### src/rtl/csr_trap_unit.sv
// Machine-mode CSR file and trap sequencer.
// Executes csrrw/csrrs, ecall, mret, ebreak and illegal-instruction traps,
// and issues a one-cycle redirect to fetch while holding issue.
module csr_trap_unit #(
    parameter int unsigned     XLEN        = 64,
    parameter logic [XLEN-1:0] RST_MSTATUS = 64'h0000_000a_0000_1800
) (
    input  logic            clk,
    input  logic            rst,
    input  logic            valid_i,
    input  logic [31:0]     inst_i,
    input  logic [XLEN-1:0] pc_i,
    input  logic            unknown_i,
    input  logic [XLEN-1:0] rs1_val_i,
    output logic [XLEN-1:0] csr_rdata_o,
    output logic            redirect_o,
    output logic [XLEN-1:0] redirect_pc_o,
    output logic            busy_o,
    output logic            halt_o,
    output logic [XLEN-1:0] mstatus_o,
    output logic [XLEN-1:0] mtvec_o,
    output logic [XLEN-1:0] mepc_o,
    output logic [XLEN-1:0] mcause_o
);

    localparam logic [6:0]  OPC_SYSTEM  = 7'b111_0011;
    localparam logic [31:0] INST_ECALL  = 32'h0000_0073;
    localparam logic [31:0] INST_EBREAK = 32'h0010_0073;
    localparam logic [31:0] INST_MRET   = 32'h3020_0073;

    localparam logic [11:0] CSR_MSTATUS = 12'h300;
    localparam logic [11:0] CSR_MTVEC   = 12'h305;
    localparam logic [11:0] CSR_MEPC    = 12'h341;
    localparam logic [11:0] CSR_MCAUSE  = 12'h342;

    localparam int unsigned MIE_BIT  = 3;
    localparam int unsigned MPIE_BIT = 7;

    localparam logic [XLEN-1:0] CAUSE_ILLEGAL = XLEN'(2);
    localparam logic [XLEN-1:0] CAUSE_ECALL   = XLEN'(11);

    typedef enum logic {
        ST_IDLE,
        ST_REDIR
    } state_t;

    state_t r_state;
    state_t w_state_nxt;

    logic [XLEN-1:0] r_mstatus;
    logic [XLEN-1:0] r_mtvec;
    logic [XLEN-1:0] r_mepc;
    logic [XLEN-1:0] r_mcause;
    logic [XLEN-1:0] r_redir_pc;
    logic            r_halt;

    logic            w_active;
    logic            w_sys;
    logic            w_illegal;
    logic            w_csrrw;
    logic            w_csrrs;
    logic            w_ecall;
    logic            w_ebreak;
    logic            w_mret;
    logic            w_trap;
    logic            w_event;
    logic [11:0]     w_csr_addr;
    logic [XLEN-1:0] w_csr_rd;
    logic            w_csr_we;
    logic [XLEN-1:0] w_csr_wdata;
    logic [XLEN-1:0] w_mstatus_trap;
    logic [XLEN-1:0] w_mstatus_mret;
    logic            w_redirect;

    // Instruction decode; everything is qualified by an idle sequencer.
    assign w_active   = valid_i & (r_state == ST_IDLE);
    assign w_sys      = ~unknown_i & (inst_i[6:0] == OPC_SYSTEM);
    assign w_illegal  = w_active & unknown_i;
    assign w_csrrw    = w_active & w_sys & (inst_i[14:12] == 3'd1);
    assign w_csrrs    = w_active & w_sys & (inst_i[14:12] == 3'd2);
    assign w_ecall    = w_active & ~unknown_i & (inst_i == INST_ECALL);
    assign w_ebreak   = w_active & ~unknown_i & (inst_i == INST_EBREAK);
    assign w_mret     = w_active & ~unknown_i & (inst_i == INST_MRET);
    assign w_trap     = w_illegal | w_ecall;
    assign w_event    = w_trap | w_mret;
    assign w_csr_addr = inst_i[31:20];

    // CSR read mux; unmapped addresses read as zero.
    always_comb begin
        w_csr_rd = '0;
        case (w_csr_addr)
            CSR_MSTATUS: w_csr_rd = r_mstatus;
            CSR_MTVEC:   w_csr_rd = r_mtvec;
            CSR_MEPC:    w_csr_rd = r_mepc;
            CSR_MCAUSE:  w_csr_rd = r_mcause;
            default:     w_csr_rd = '0;
        endcase
    end

    // csrrs with rs1 field x0 is a pure read and must not write.
    assign w_csr_we    = w_csrrw | (w_csrrs & (inst_i[19:15] != 5'd0));
    assign w_csr_wdata = w_csrrw ? rs1_val_i : (w_csr_rd | rs1_val_i);

    // mstatus images for trap entry and mret.
    always_comb begin
        w_mstatus_trap           = r_mstatus;
        w_mstatus_trap[MPIE_BIT] = r_mstatus[MIE_BIT];
        w_mstatus_trap[MIE_BIT]  = 1'b0;
        w_mstatus_trap[12:11]    = 2'b11;
        w_mstatus_mret           = r_mstatus;
        w_mstatus_mret[MIE_BIT]  = r_mstatus[MPIE_BIT];
        w_mstatus_mret[MPIE_BIT] = 1'b1;
        w_mstatus_mret[12:11]    = 2'b00;
    end

    // CSR file updates from CSR instructions, traps and mret.
    always_ff @(posedge clk or posedge rst) begin
        if (rst) begin
            r_mstatus <= RST_MSTATUS;
            r_mtvec   <= '0;
            r_mepc    <= '0;
            r_mcause  <= '0;
        end else begin
            if (w_csr_we) begin
                case (w_csr_addr)
                    CSR_MSTATUS: r_mstatus <= w_csr_wdata;
                    CSR_MTVEC:   r_mtvec   <= w_csr_wdata;
                    CSR_MEPC:    r_mepc    <= w_csr_wdata;
                    CSR_MCAUSE:  r_mcause  <= w_csr_wdata;
                    default:     ;
                endcase
            end
            if (w_trap) begin
                r_mepc    <= pc_i;
                r_mcause  <= w_illegal ? CAUSE_ILLEGAL : CAUSE_ECALL;
                r_mstatus <= w_mstatus_trap;
            end
            if (w_mret) begin
                r_mstatus <= w_mstatus_mret;
            end
        end
    end

    // Redirect target captured at decode so later CSR writes cannot move it.
    always_ff @(posedge clk or posedge rst) begin
        if (rst) begin
            r_redir_pc <= '0;
        end else if (w_trap) begin
            r_redir_pc <= {r_mtvec[XLEN-1:2], 2'b00};
        end else if (w_mret) begin
            r_redir_pc <= r_mepc;
        end
    end

    // Sticky halt flag set by ebreak.
    always_ff @(posedge clk or posedge rst) begin
        if (rst) begin
            r_halt <= 1'b0;
        end else if (w_ebreak) begin
            r_halt <= 1'b1;
        end
    end

    // Sequencer state register.
    always_ff @(posedge clk or posedge rst) begin
        if (rst) begin
            r_state <= ST_IDLE;
        end else begin
            r_state <= w_state_nxt;
        end
    end

    // Sequencer next state and redirect strobe.
    always_comb begin
        w_state_nxt = r_state;
        w_redirect  = 1'b0;
        case (r_state)
            ST_IDLE: begin
                if (w_event) begin
                    w_state_nxt = ST_REDIR;
                end
            end
            ST_REDIR: begin
                w_redirect  = 1'b1;
                w_state_nxt = ST_IDLE;
            end
            default: w_state_nxt = ST_IDLE;
        endcase
    end

    assign csr_rdata_o   = w_csr_rd;
    assign redirect_o    = w_redirect;
    assign busy_o        = w_redirect;
    assign redirect_pc_o = r_redir_pc;
    assign halt_o        = r_halt;
    assign mstatus_o     = r_mstatus;
    assign mtvec_o       = r_mtvec;
    assign mepc_o        = r_mepc;
    assign mcause_o      = r_mcause;

endmodule

### config.mk
export PLATFORM = asap7
export DESIGN_NAME = csr_trap_unit
export DESIGN_NICKNAME = d
export VERILOG_FILES = /design/src/rtl/csr_trap_unit.sv
export SDC_FILE = /design/constraint.sdc
export NUM_CORES = 1
export LEC_CHECK = 0
export BUFFER_PORTS_ARGS = -buffer_cell BUFx2_ASAP7_75t_R
export CORE_MARGIN = 2
export CORE_UTILIZATION = 35
export CORNER = TC
export DETAILED_ROUTE_END_ITERATION = 8
export SETUP_SLACK_MARGIN = 10.0
export SLEW_MARGIN = 20
export SYNTH_ARGS = -nofsm -noshare
export SYNTH_HDL_FRONTEND = slang
export SYNTH_SLANG_ARGS = --single-unit
### constraint.sdc
# times in ps, capacitances in fF
create_clock -name clk -period 3670 [get_ports clk]
set_input_delay 367 -clock clk [delete_from_list [all_inputs] [get_ports clk]]
set_output_delay 367 -clock clk [all_outputs]
set_load 10 [all_outputs]
### asap7_excerpts/config.mk
# From asap7/config.mk (excerpt)
# A value set with ?= is a default, which the design's own settings replace.
export DONT_USE_CELLS          = *x1p*_ASAP7* *xp*_ASAP7*
export DONT_USE_CELLS          += SDF* ICG*
export IO_PLACER_H             ?= M4
export IO_PLACER_V             ?= M5
export MIN_ROUTING_LAYER       ?= M2
export MIN_CLK_ROUTING_LAYER   ?= M4
export MAX_ROUTING_LAYER       ?= M7
### asap7_excerpts/tech.lef
# From asap7/lef/asap7_tech_1x_201209.lef (excerpt)
LAYER M1
  TYPE ROUTING ;
  DIRECTION VERTICAL ;
  PITCH 0.036 ;
  WIDTH 0.018 ;
END M1
LAYER M2
  TYPE ROUTING ;
  DIRECTION HORIZONTAL ;
  WIDTH 0.018 ;
  PITCH 0.045 0.036 ;
END M2
LAYER M3
  TYPE ROUTING ;
  DIRECTION VERTICAL ;
  PITCH 0.036 ;
  WIDTH 0.018 ;
END M3
LAYER M4
  TYPE ROUTING ;
  DIRECTION HORIZONTAL ;
  PITCH 0.048 ;
  WIDTH 0.024 ;
END M4
LAYER M5
  TYPE ROUTING ;
  DIRECTION VERTICAL ;
  PITCH 0.048 ;
  WIDTH 0.024 ;
END M5
LAYER M6
  TYPE ROUTING ;
  DIRECTION HORIZONTAL ;
  PITCH 0.064 ;
  WIDTH 0.032 ;
END M6
LAYER M7
  TYPE ROUTING ;
  DIRECTION VERTICAL ;
  PITCH 0.064 ;
  WIDTH 0.032 ;
  TYPE ROUTING ;
  DIRECTION VERTICAL ;
END M7
# From asap7/lef/asap7sc7p5t_28_R_1x_220121a.lef (excerpt)
SITE asap7sc7p5t
  CLASS CORE ;
  SIZE 0.054 BY 0.270 ;
END asap7sc7p5t
### asap7_excerpts/setRC.tcl
# From asap7/setRC.tcl (excerpt)
# kohm/um and fF/um, for estimates until the routed wires are extracted.
set_layer_rc -layer M2 -resistance 4.62311E-02 -capacitance 1.84542E-01
set_layer_rc -layer M3 -resistance 3.63251E-02 -capacitance 1.53955E-01
set_layer_rc -layer M4 -resistance 2.03083E-02 -capacitance 1.89434E-01
set_layer_rc -layer M5 -resistance 1.93005E-02 -capacitance 1.71593E-01
set_layer_rc -layer M6 -resistance 1.18619E-02 -capacitance 1.76146E-01
set_layer_rc -layer M7 -resistance 1.25311E-02 -capacitance 1.47030E-01
set_wire_rc -signal -resistance 3.23151E-02 -capacitance 1.73323E-01
set_wire_rc -clock -resistance 5.13971E-02 -capacitance 1.44549E-01
### asap7_excerpts/cells.lib
/* An excerpt, not the whole library; the values are those that the flow read. It holds, for a
   selection of cell families, the type with the most instances after synthesis (run 1). It also
   covers part of the worst setup path after layout (run 1). Some of that path's arcs have their
   delay table, with only the index points near the path's slews and loads. Of an arc's conditions,
   only those that set its delay on the path are kept. Further tables are examples, with their first
   few index points only. All files have the units and conditions of the first. Other cells,
   attributes and tables are omitted. */
/* asap7/lib/NLDM/asap7sc7p5t_AO_RVT_TT_nldm_211120.lib.gz */
library (asap7sc7p5t_AO_RVT_TT_nldm_211120) {
  delay_model : table_lookup;
  capacitive_load_unit (1,ff);
  leakage_power_unit : "1pW";
  time_unit : "1ps";
  voltage_unit : "1V";
  nom_temperature : 25;
  nom_voltage : 0.7;
  operating_conditions (PVT_0P7V_25C) {
    process : 1;
    temperature : 25;
    voltage : 0.7;
  }
  lu_table_template (delay_template_7x7_x1) {
    variable_1 : input_net_transition;
    variable_2 : total_output_net_capacitance;
  }
  cell (AO21x1_ASAP7_75t_R) {
    area : 0.08748;
    leakage_power () {
      value : 121.333;
    }
    pin (Y) {
      direction : output;
      function : "(A1 * A2) + (B)";
    }
    pin (A1) {
      direction : input;
      capacitance : 0.556025;
      rise_capacitance : 0.556025;
      fall_capacitance : 0.547479;
    }
    pin (A2) {
      direction : input;
      capacitance : 0.57002;
      rise_capacitance : 0.57002;
      fall_capacitance : 0.56961;
    }
    pin (B) {
      direction : input;
      capacitance : 0.570737;
      rise_capacitance : 0.56451;
      fall_capacitance : 0.570737;
    }
  }
  cell (AO221x1_ASAP7_75t_R) {
    area : 0.1458;
    pin (Y) {
      direction : output;
      function : "(A1 * A2) + (B1 * B2) + (C)";
      timing () {
        related_pin : "A2";
        timing_sense : positive_unate;
        timing_type : combinational;
        when : "(A1 * !B1 * !B2 * !C)";
        cell_rise (delay_template_7x7_x1) {
          index_1 ("80, 160, 320");
          index_2 ("1.44, 2.88");
          values ( \
            "45.0792, 51.6046", \
            "55.8934, 62.5869", \
            "70.9884, 77.9336" \
          );
        }
      }
    }
    pin (A1) {
      direction : input;
      capacitance : 0.47191;
      rise_capacitance : 0.464921;
      fall_capacitance : 0.47191;
    }
    pin (A2) {
      direction : input;
      capacitance : 0.437606;
      rise_capacitance : 0.435392;
      fall_capacitance : 0.437606;
    }
    pin (B1) {
      direction : input;
      capacitance : 0.517836;
      rise_capacitance : 0.517645;
      fall_capacitance : 0.517836;
    }
    pin (B2) {
      direction : input;
      capacitance : 0.484954;
      rise_capacitance : 0.484954;
      fall_capacitance : 0.479405;
    }
    pin (C) {
      direction : input;
      capacitance : 0.481658;
      rise_capacitance : 0.475252;
      fall_capacitance : 0.481658;
    }
  }
}
/* asap7/lib/NLDM/asap7sc7p5t_INVBUF_RVT_TT_nldm_220122.lib.gz */
library (asap7sc7p5t_INVBUF_RVT_TT_nldm_211120) {
  lu_table_template (delay_template_7x7_x1) {
    variable_1 : input_net_transition;
    variable_2 : total_output_net_capacitance;
  }
  cell (BUFx3_ASAP7_75t_R) {
    area : 0.08748;
    pin (Y) {
      direction : output;
      function : "A";
      timing () {
        related_pin : "A";
        timing_sense : positive_unate;
        timing_type : combinational;
        cell_rise (delay_template_7x7_x1) {
          index_1 ("160, 320");
          index_2 ("11.52, 23.04, 46.08, 92.16");
          values ( \
            "57.2867, 72.6131, 103.187, 164.469", \
            "70.2437, 85.4655, 115.86, 176.886" \
          );
        }
        cell_fall (delay_template_7x7_x1) {
          index_1 ("10, 20, 40");
          index_2 ("23.04, 46.08, 92.16");
          values ( \
            "43.6936, 68.7655, 118.733", \
            "47.1618, 72.2073, 122.171", \
            "53.6814, 78.6843, 128.637" \
          );
        }
      }
    }
    pin (A) {
      direction : input;
      capacitance : 0.62959;
      rise_capacitance : 0.62959;
      fall_capacitance : 0.629566;
    }
  }
  cell (INVx1_ASAP7_75t_R) {
    area : 0.04374;
    leakage_power () {
      value : 51.1588;
    }
    pin (Y) {
      direction : output;
      function : "!A";
    }
    pin (A) {
      direction : input;
      capacitance : 0.619928;
      rise_capacitance : 0.619928;
      fall_capacitance : 0.619647;
    }
  }
}
/* asap7/lib/NLDM/asap7sc7p5t_SEQ_RVT_TT_nldm_220123.lib */
library (asap7sc7p5t_SEQ_RVT_TT_nldm_220123) {
  power_lut_template (passive_power_template_7x1) {
    variable_1 : input_transition_time;
  }
  cell (DFFASRHQNx1_ASAP7_75t_R) {
    area : 0.37908;
    leakage_power () {
      value : 288.555;
    }
    pin (QN) {
      direction : output;
      function : "IQN";
    }
    pin (CLK) {
      direction : input;
      capacitance : 0.462899;
      rise_capacitance : 0.462899;
      fall_capacitance : 0.461096;
      internal_power () {
        when : "(!D * !RESETN * !SETN * !QN)";
        rise_power (passive_power_template_7x1) {
          index_1 ("5, 10, 20");
          values ( \
            "0.267014, 0.264108, 0.259228" \
          );
        }
      }
    }
    pin (D) {
      direction : input;
      capacitance : 0.561679;
      rise_capacitance : 0.561679;
      fall_capacitance : 0.558755;
    }
    pin (RESETN) {
      direction : input;
      capacitance : 0.73979;
      rise_capacitance : 0.73979;
      fall_capacitance : 0.737324;
    }
    pin (SETN) {
      direction : input;
      capacitance : 1.07945;
      rise_capacitance : 1.07724;
      fall_capacitance : 1.07945;
    }
    ff (IQN,IQNN) {
      clear : "!SETN";
      clocked_on : "CLK";
      next_state : "!D";
      preset : "!RESETN";
    }
  }
}
/* asap7/lib/NLDM/asap7sc7p5t_SIMPLE_RVT_TT_nldm_211120.lib.gz */
library (asap7sc7p5t_SIMPLE_RVT_TT_nldm_211120) {
  lu_table_template (delay_template_7x7_x1) {
    variable_1 : input_net_transition;
    variable_2 : total_output_net_capacitance;
  }
  cell (AND2x2_ASAP7_75t_R) {
    area : 0.08748;
    pin (Y) {
      direction : output;
      function : "(A * B)";
      timing () {
        related_pin : "A";
        timing_sense : positive_unate;
        timing_type : combinational;
        cell_rise (delay_template_7x7_x1) {
          index_1 ("80, 160, 320");
          index_2 ("23.04, 46.08");
          values ( \
            "77.6868, 123.309", \
            "85.3801, 131.204", \
            "95.0165, 140.764" \
          );
        }
      }
    }
    pin (A) {
      direction : input;
      capacitance : 0.483326;
      rise_capacitance : 0.483326;
      fall_capacitance : 0.470103;
    }
    pin (B) {
      direction : input;
      capacitance : 0.526322;
      rise_capacitance : 0.526025;
      fall_capacitance : 0.526322;
    }
  }
  cell (NOR3x1_ASAP7_75t_R) {
    area : 0.16038;
    pin (Y) {
      direction : output;
      function : "(!A * !B * !C)";
      timing () {
        related_pin : "A";
        timing_sense : negative_unate;
        timing_type : combinational;
        cell_rise (delay_template_7x7_x1) {
          index_1 ("80, 160");
          index_2 ("11.52, 23.04, 46.08");
          values ( \
            "74.9827, 120.392, 210.47", \
            "96.9772, 145.928, 235.709" \
          );
        }
      }
    }
    pin (A) {
      direction : input;
      capacitance : 1.31584;
      rise_capacitance : 1.31584;
      fall_capacitance : 1.31276;
    }
    pin (B) {
      direction : input;
      capacitance : 1.27821;
      rise_capacitance : 1.22697;
      fall_capacitance : 1.27821;
    }
    pin (C) {
      direction : input;
      capacitance : 1.2352;
      rise_capacitance : 1.17855;
      fall_capacitance : 1.2352;
    }
  }
  cell (OR4x1_ASAP7_75t_R) {
    area : 0.10206;
    pin (Y) {
      direction : output;
      function : "(A) + (B) + (C) + (D)";
      timing () {
        related_pin : "D";
        timing_sense : positive_unate;
        timing_type : combinational;
        cell_fall (delay_template_7x7_x1) {
          index_1 ("5, 10, 20");
          index_2 ("0.72, 1.44");
          values ( \
            "36.674, 40.7448", \
            "37.6846, 41.7428", \
            "39.549, 43.6281" \
          );
        }
      }
    }
    pin (A) {
      direction : input;
      capacitance : 0.596175;
      rise_capacitance : 0.596175;
      fall_capacitance : 0.592498;
    }
    pin (B) {
      direction : input;
      capacitance : 0.551855;
      rise_capacitance : 0.541074;
      fall_capacitance : 0.551855;
    }
    pin (C) {
      direction : input;
      capacitance : 0.547777;
      rise_capacitance : 0.537029;
      fall_capacitance : 0.547777;
    }
    pin (D) {
      direction : input;
      capacitance : 0.567232;
      rise_capacitance : 0.554792;
      fall_capacitance : 0.567232;
    }
  }
}
The excerpt's cells in the synthesized netlist (run 1)

Cells by type:

| cell type        | number | area (um2) |
|---|---|---|
| INVx1            | 334    | 14.609 |
| DFFASRHQNx1      | 322    | 122.064 |
| AO21x1           | 195    | 17.059 |
| AO221x1          | 78     | 11.372 |
| OR4x1            | 35     | 3.572 |
| AND2x2           | 17     | 1.487 |
| BUFx3            | 8      | 0.700 |
| NOR3x1           | 4      | 0.642 |
| other types (24) | 809    | 86.576 |
| all cells        | 1802   | 258.081 |

Cell delays on the worst setup path of the routed design (run 1)

Loads are pin plus wire capacitance. Wire resistance can move a delay away from a plain table lookup.

Path kind: input port to output port
Input arrival: 367.0 ps

Arc by arc:

| cell type | timing arc | edges        | input wire delay (ps) | input slew (ps) | load (fF) | cell delay (ps) | output arrival (ps) |
|---|---|---|---|---|---|---|---|
| BUFx2     | A to Y     | fall to fall | 0.1                   | 0.2             | 2.50      | 19.0            | 386.0 |
| OR4x1     | D to Y     | fall to fall | 0.2                   | 13.4            | 0.87      | 39.2            | 425.4 |
| BUFx3     | A to Y     | fall to fall | 0.1                   | 15.0            | 35.30     | 48.3            | 473.8 |
| NOR3x1    | A to Y     | fall to rise | 8.1                   | 98.9            | 25.88     | 133.8           | 615.6 |
| AND2x2    | A to Y     | rise to rise | 3.3                   | 249.1           | 36.94     | 102.3           | 721.2 |
| BUFx3     | A to Y     | rise to rise | 1.7                   | 189.7           | 37.52     | 77.9            | 800.7 |
| AO221x1   | A2 to Y    | rise to rise | 33.8                  | 162.8           | 1.71      | 57.3            | 891.8 |
| BUFx2     | A to Y     | rise to rise | 0.2                   | 24.2            | 10.34     | 41.3            | 933.4 |

Arrival: 934.4 ps
Required time: 3303.0 ps
Path slack: 2368.6 ps

==> metrics.md, run 1 <==
| Metric | Value |
|---|---|
| Status | `finished clean` |
| Total number of vias | `23500` |
| Hold Path Cell Cnt | `1` |
| Crit share post-route | `0.355` |
| Worst r2r path cells | `6` |
| Multi-input logic area | `107 um^2` |
| RSZ-0062 raised after global routing | `no` |
| Num rows | `99` |
| PD cells | `606 nW/um^2` |
| Leak | `0.248 uW` |
| Final Util | `0.439` |
| Critical Path AT | `934 ps` |
| Cell area after synthesis | `258 um^2` |
| CP endpoint kind | `output port` |
| DR pass1 iterations | `5` |
| Worst r2r src | `r_state$_DFF_PP0_` |
| WHS Endpoint | `redirect_pc_o[18]$_DFFE_PP0P_` |
| Initial Utilization | `0.357` |
| Critical path type | `in -> out` |
| MaxCap Viol Count | `0` |
| Average wire per standard cell | `3.86 um` |
| Worst R2R End | `r_state$_DFF_PP0_` |
| Netlist cell types | `32` |
| Cell accounting for the most synthesized area | `DFFASRHQNx1` |
| Drt first-iter violations | `750` |
| Min Tclk post-route | `1301 ps` |
| Sequential area share after synthesis | `0.473` |
| Slowest CP cell | `NOR3x1` |
| Slew Limit Fails | `0` |
| CTS root buffer | `BUFx8` |
| Crit path cell chain | `BUFx2, OR4x1, BUFx3, NOR3x1, AND2x2, BUFx3, AO221x1, BUFx2` |
| Rel. slew slack | `0.218` |
| CTS Sinks | `322` |
| ANT nets after route | `0` |
| Worst reg2reg setup slack | `3079 ps` |
| Hpwl dp | `7570 um` |
| Number of global-route vias before repair | `20600` |
| DIE HEIGHT | `31.2 um` |
| Worst slew pin tran | `250 ps` |
| CP bufs+invs | `4` |
| Clk_skew | `12.0 ps` |
| Ranking of synthesized cells by area | `DFFASRHQNx1 (47%), AO21x1 (6.6%), INVx1 (5.7%), BUFx2 (5.1%), OA21x2 (5.1%)` |
| Worst hold path class | `reg -> reg` |
| Fin Setup TNS | `0 ps` |
| Via density | `8.38` |
| Clk slew on worst S/H paths | `16 ps` |
| H-Tree Depth | `1` |
| Die area | `971 um^2` |
| Post-synth top area share | `0.473` |
| Cells after synthesis | `1802` |
| Antenna diodes | `0` |
| Tot GR Track Use | `0.127` |
| VDD IR-drop max | `0.000453 V` |
| Clock buffer depth | `3` |
| Num CTS Buffers | `20` |
| Routability Congestion | `0.593` |
| Worst path required time | `3303 ps` |
| YS warnings | `1` |
| Final wirelength | `10800 um` |
| Avg Cell Area, Syn | `0.143 um^2` |
| DIE WIDTH | `31.2 um` |
| Peak Freq | `768 MHz` |
| Final setup violating endpoints | `0` |
| I/O Pins | `551` |
| Core ar. | `723 um^2` |
| Critical Path Max Stage Delay | `134 ps` |
| Share of cells above drive strength 1 | `0.339` |
| Hold Path Origin | `redirect_pc_o[18]$_DFFE_PP0P_` |
| FF+latch count, synth | `322` |
| # Post-CTS Setup Buffers | `0` |
| First-pass GRT wire length | `14800 um` |
| Final nets | `2703` |
| Clock latency at the later pin of the worst-skew pair | `95 ps` |
| Fin. Hold Viols | `0` |
| Port bufs | `550` |
| Cts repair resizes | `0` |
| GRT overflow | `0` |
| Crit path max fanout | `41` |
| FF/Latch Area | `122 um^2` |
| Hold_buf cts | `0` |
| Remaining DRCs | `0` |
| Top delay family on crit path | `simple AND/OR/NAND/NOR gates` |
| Largest net degree at the start of global routing | `108` |
| Startpoint types | `input pin` |
| Layout overhead on the synthesized area | `23.0%` |
| Filler Cell Count | `3808` |
| CTS tree | `done` |
Yosys cell counts:
cell	n
INVx1	334
DFFASRHQNx1	322
AO21x1	195
BUFx2	181
OA21x2	129
AO221x1	78
OAI22x1	76
OAI21x1	68
AND3x1	66
OA22x2	64
AO22x1	50
NOR2x1	48
AO32x1	38
OR4x1	35
AO222x2	20
AND2x2	17
NAND2x1	16
AOI21x1	14
OR3x1	13
BUFx3	8
OR2x2	6
OR5x1	5
NOR3x1	4
AND4x1	3
OA211x2	3
AO31x2	2
OA33x2	2
AND5x1	1
AO211x2	1
AOI211x1	1
NAND2x2	1
TIEHIx1	1
flip-flops by register name, summed over array words and instances (netlist names):
| name | count |
|---|---|
| halt_o | 1 |
| mepc_o | 64 |
| mtvec_o | 64 |
| mcause_o | 64 |
| mstatus_o | 64 |
| redirect_pc_o | 64 |
| r_state | 1 |
logic make-up after synthesis:
group	synth area share
AO/OA/AOI/OAI	0.339
flip-flops	0.473
buffers and inverters	0.110
other	0.000169
AND/OR/NAND/NOR	0.0771
power breakdown:
group          switching (uW)  internal, uW  total, uW
registers                3.87          65.5       69.5
clock network            39.0          42.9       81.9
logic                    29.3          11.5       40.9
final cells by class:
cell class / instances / share of cell area
Clock buffer: 30 / 0.0236
Clock inverter: 6 / 0.00156
Inverter: 334 / 0.0462
Multi-Input combinational cell: 956 / 0.339
Sequential cell: 322 / 0.385
Tap cell: 248 / 0.0228
Tie cell: 322 / 0.0444
Timing Repair Buffer: 583 / 0.138
worst register-to-register path, delay by kind of cell, from the launching register on:
kind	cells	stage delay [ps]
compound gates	1	73
simple gates	3	168
flops	1	65
buf+inv	2	218
placed cells by master, fill, tap and decap left out, drive strengths merged, types with 50 or more instances in the layout:
cell	Yosys	final
OAI22	76	76
TIEHI	1	322
INV	334	340
AO22	50	50
OA21	129	129
BUF	189	613
OA22	64	64
OAI21	68	68
DFFASRHQN	322	322
AO21	195	195
AO221	78	78
AND3	66	66
worst max path at each step:
stage	from	end	slack [ps]	cells after the start
after CTS	inst_i[26]	csr_rdata_o[7]	2377	8
final	inst_i[26]	csr_rdata_o[16]	2369	8
after global placement	inst_i[26]	csr_rdata_o[7]	2379	8
after detailed placement	inst_i[26]	csr_rdata_o[7]	2377	8
after floorplan	rst	mstatus_o[11]$_DFFE_PP1P_	2077	1
after global routing	inst_i[26]	csr_rdata_o[7]	2367	8
metal layers:
metal | part of all wire | GRT usage | wire length (um) | up-vias
M2 | 0.32 | 0.271 | 3480 | 13100
M6 | 0 | 0 | 0 | 2
M3 | 0.46 | 0.255 | 5010 | 2458
M7 | 0.00028 | 0.000401 | 3 | -
M5 | 0.050 | 0.0335 | 541 | 4
M1 | - | - | - | 7459
M4 | 0.16 | 0.0638 | 1760 | 406
through the flow:
step | area, um^2 | cells | total power, uW | worst slack, ps | hold WS (ps)
6_report | 317 | 2801 | 192 | 2369 | 55.6
5_1_grt | 317 | 2801 | 197 | 2367 | 57.3
4_1_cts | 316 | 2798 | 192 | 2377 | 56.2
3_5_place_dp | 308 | 2762 | 111 | 2377 | 56.4
3_3_place_gp | 308 | 2762 | 111 | 2379 | 56.3
2_1_floorplan | 272 | 2123 | 100 | 2077 | 53.7
Power figures use the tool's default switching activity.
==> run 2, diff against run 1 <==
==> constraint.sdc (replaced) <==
# times in ps, capacitances in fF
create_clock -name clk -period 1135 [get_ports clk]
set_input_delay 113.5 -clock clk [delete_from_list [all_inputs] [get_ports clk]]
set_output_delay 113.5 -clock clk [all_outputs]
set_load 10 [all_outputs]
==> run 2 against run 1 <==
Compared with the run above:
- clock skew is 2.4 ps lower
- utilization increased by 0.095 points
- largest cell class unchanged
- worst hold slack worse by 24 ps
- clock power grew to 3.3 times the previous value
- die area did not move
- sequential cell count unchanged
- via count is 0.66% lower
- critical path depth stayed put
==> metrics.md, run 2 (synthesis gave the netlist of run 1 again) <==
| Metric | Value |
|---|---|
| Hpwl dp | `7450 um` |
| Worst path required time | `1022 ps` |
| Worst R2R End | `mtvec_o[14]$_DFFE_PP0P_` |
| GRT busiest layer | `M2` |
| Leak | `0.249 uW` |
| I/O Pins | `551` |
| Rel. slew slack | `0.249` |
| Core ar. | `723 um^2` |
| MaxCap Viol Count | `0` |
| GR Util M4 | `0.0621` |
| DR pass1 iterations | `4` |
| Layout overhead on the synthesized area | `23.3%` |
| M3 usage | `0.242` |
| Slowest CP cell | `NOR3x1` |
| Hold_buf cts | `0` |
| ANT nets after route | `0` |
| Worst hold path class | `in -> async` |
| GRT overflow | `0` |
| Total number of vias | `23300` |
| CP endpoint kind | `output port` |
| CTS Sinks | `322` |
| Worst slew pin tran | `240 ps` |
| Final nets | `2705` |
| Critical Path AT | `667 ps` |
| DIE HEIGHT | `31.2 um` |
| Num CTS Buffers | `20` |
| RSZ-0062 raised after global routing | `no` |
| Critical Path Max Stage Delay | `128 ps` |
| Share of cells above drive strength 1 | `0.339` |
| VDD IR-drop max | `0.00157 V` |
| Initial Utilization | `0.357` |
| PnR worst setup slack | `355 ps` |
| Die area | `971 um^2` |
| Num rows | `99` |
| Routability Congestion | `0.581` |
| Status | `finished clean` |
| Clk slew on worst S/H paths | `16 ps` |
| Port bufs | `550` |
| CTS root buffer | `BUFx8` |
| Fin Setup TNS | `0 ps` |
| Crit path max fanout | `49` |
| Number of global-route vias before repair | `20400` |
| CP bufs+invs | `4` |
| Worst r2r src | `r_state$_DFF_PP0_` |
| Largest net degree at the start of global routing | `135` |
| H-Tree Depth | `1` |
| PD cells | `1960 nW/um^2` |
| Clk_skew | `9.56 ps` |
| DP Worst Slack | `394 ps` |
| Final wirelength | `10600 um` |
| Clock latency at the later pin of the worst-skew pair | `93 ps` |
| CTS tree | `done` |
| Top delay family on crit path | `simple AND/OR/NAND/NOR gates` |
| Average wire per standard cell | `3.77 um` |
| Antenna diodes | `0` |
| Startpoint types | `input pin` |
| Slew Limit Fails | `0` |
| Hold slack | `31.6 ps` |
| Most common cell after layout, fill and taps aside | `BUFx2` |
| Clock buffer depth | `3` |
| Crit share post-route | `0.687` |
| M2 GRT Util | `0.270` |
| First-pass GRT wire length | `14500 um` |
| Via density | `8.32` |
| DIE WIDTH | `31.2 um` |
| Min Tclk post-route | `780 ps` |
| Final setup violating endpoints | `0` |
| Most common cell on crit path | `BUFx2` |
| Remaining DRCs | `0` |
| # Post-CTS Setup Buffers | `0` |
| Critical path type | `in -> out` |
| Peak Freq | `1280 MHz` |
| Worst r2r path cells | `7` |
| Most frequent cells in the layout | `BUFx2 (553), INVx1 (333), DFFASRHQNx1 (322), TIEHIx1 (322), AO21x1 (195)` |
| Fin. Hold Viols | `0` |
| Worst reg2reg setup slack | `602 ps` |
| Tot GR Track Use | `0.124` |
| Crit path cell chain | `BUFx2, OR4x1, BUFx3, NOR3x1, AND2x2, BUFx6f, AO221x1, BUFx2` |
| Drt first-iter violations | `798` |
| Cts repair resizes | `0` |
run 2: where the power goes:
group          internal, uW  switching, uW  total (uW)
Sequential              212           12.7         225
Combinational          37.6           94.2         132
Clock                   142            125         267
Total                   392            232         623
run 2: layout make-up:
class	instances	area [um^2]
Tap cell	248	7.23
Inverter	334	14.7
Sequential cell	322	122
Timing Repair Buffer	585	44.6
Multi-Input combinational cell	956	107
Clock inverter	4	0.292
Clock buffer	30	7.68
Fill cell	3829	405
Tie cell	322	14.1
run 2: stage by stage:
stage | utilization | power [uW] | instance area (um^2) | std cells
after floorplan | - | 323 | 272 | 2123
after global placement | 0.427 | 358 | 309 | 2763
after detailed placement | 0.427 | 359 | 309 | 2763
after CTS | 0.438 | 621 | 317 | 2797
after global routing | 0.440 | 638 | 318 | 2801
final | 0.440 | 623 | 318 | 2801
run 2: how the worst max path moves through the flow:
| stage | start | cells after the start | slack [ps] | to |
|---|---|---|---|---|
| 2_1_floorplan | rst | 1 | 406 | mstatus_o[11]$_DFFE_PP1P_ |
| 3_3_place_gp | inst_i[26] | 8 | 399 | csr_rdata_o[38] |
| 3_5_place_dp | inst_i[26] | 8 | 394 | csr_rdata_o[38] |
| 4_1_cts | inst_i[26] | 8 | 395 | csr_rdata_o[38] |
| 5_1_grt | inst_i[26] | 8 | 351 | csr_rdata_o[38] |
| 6_report | inst_i[26] | 8 | 355 | csr_rdata_o[38] |
run 2: metal layers:
layer	wire, um	vias up	part of all wire
M1	-	7461	-
M2	3470	13100	0.33
M3	4840	2367	0.46
M4	1720	402	0.16
M5	526	6	0.050
M6	0	0	0
M7	0	-	0
run 2: worst register-to-register path: stages (launching register included):
cell and delay, ps:
DFFASRHQNx1 69, AND2x2 35, AND5x1 31, OA211x2 89, BUFx3 87, NAND2x1 68
BUFx3 53, OA21x2 77
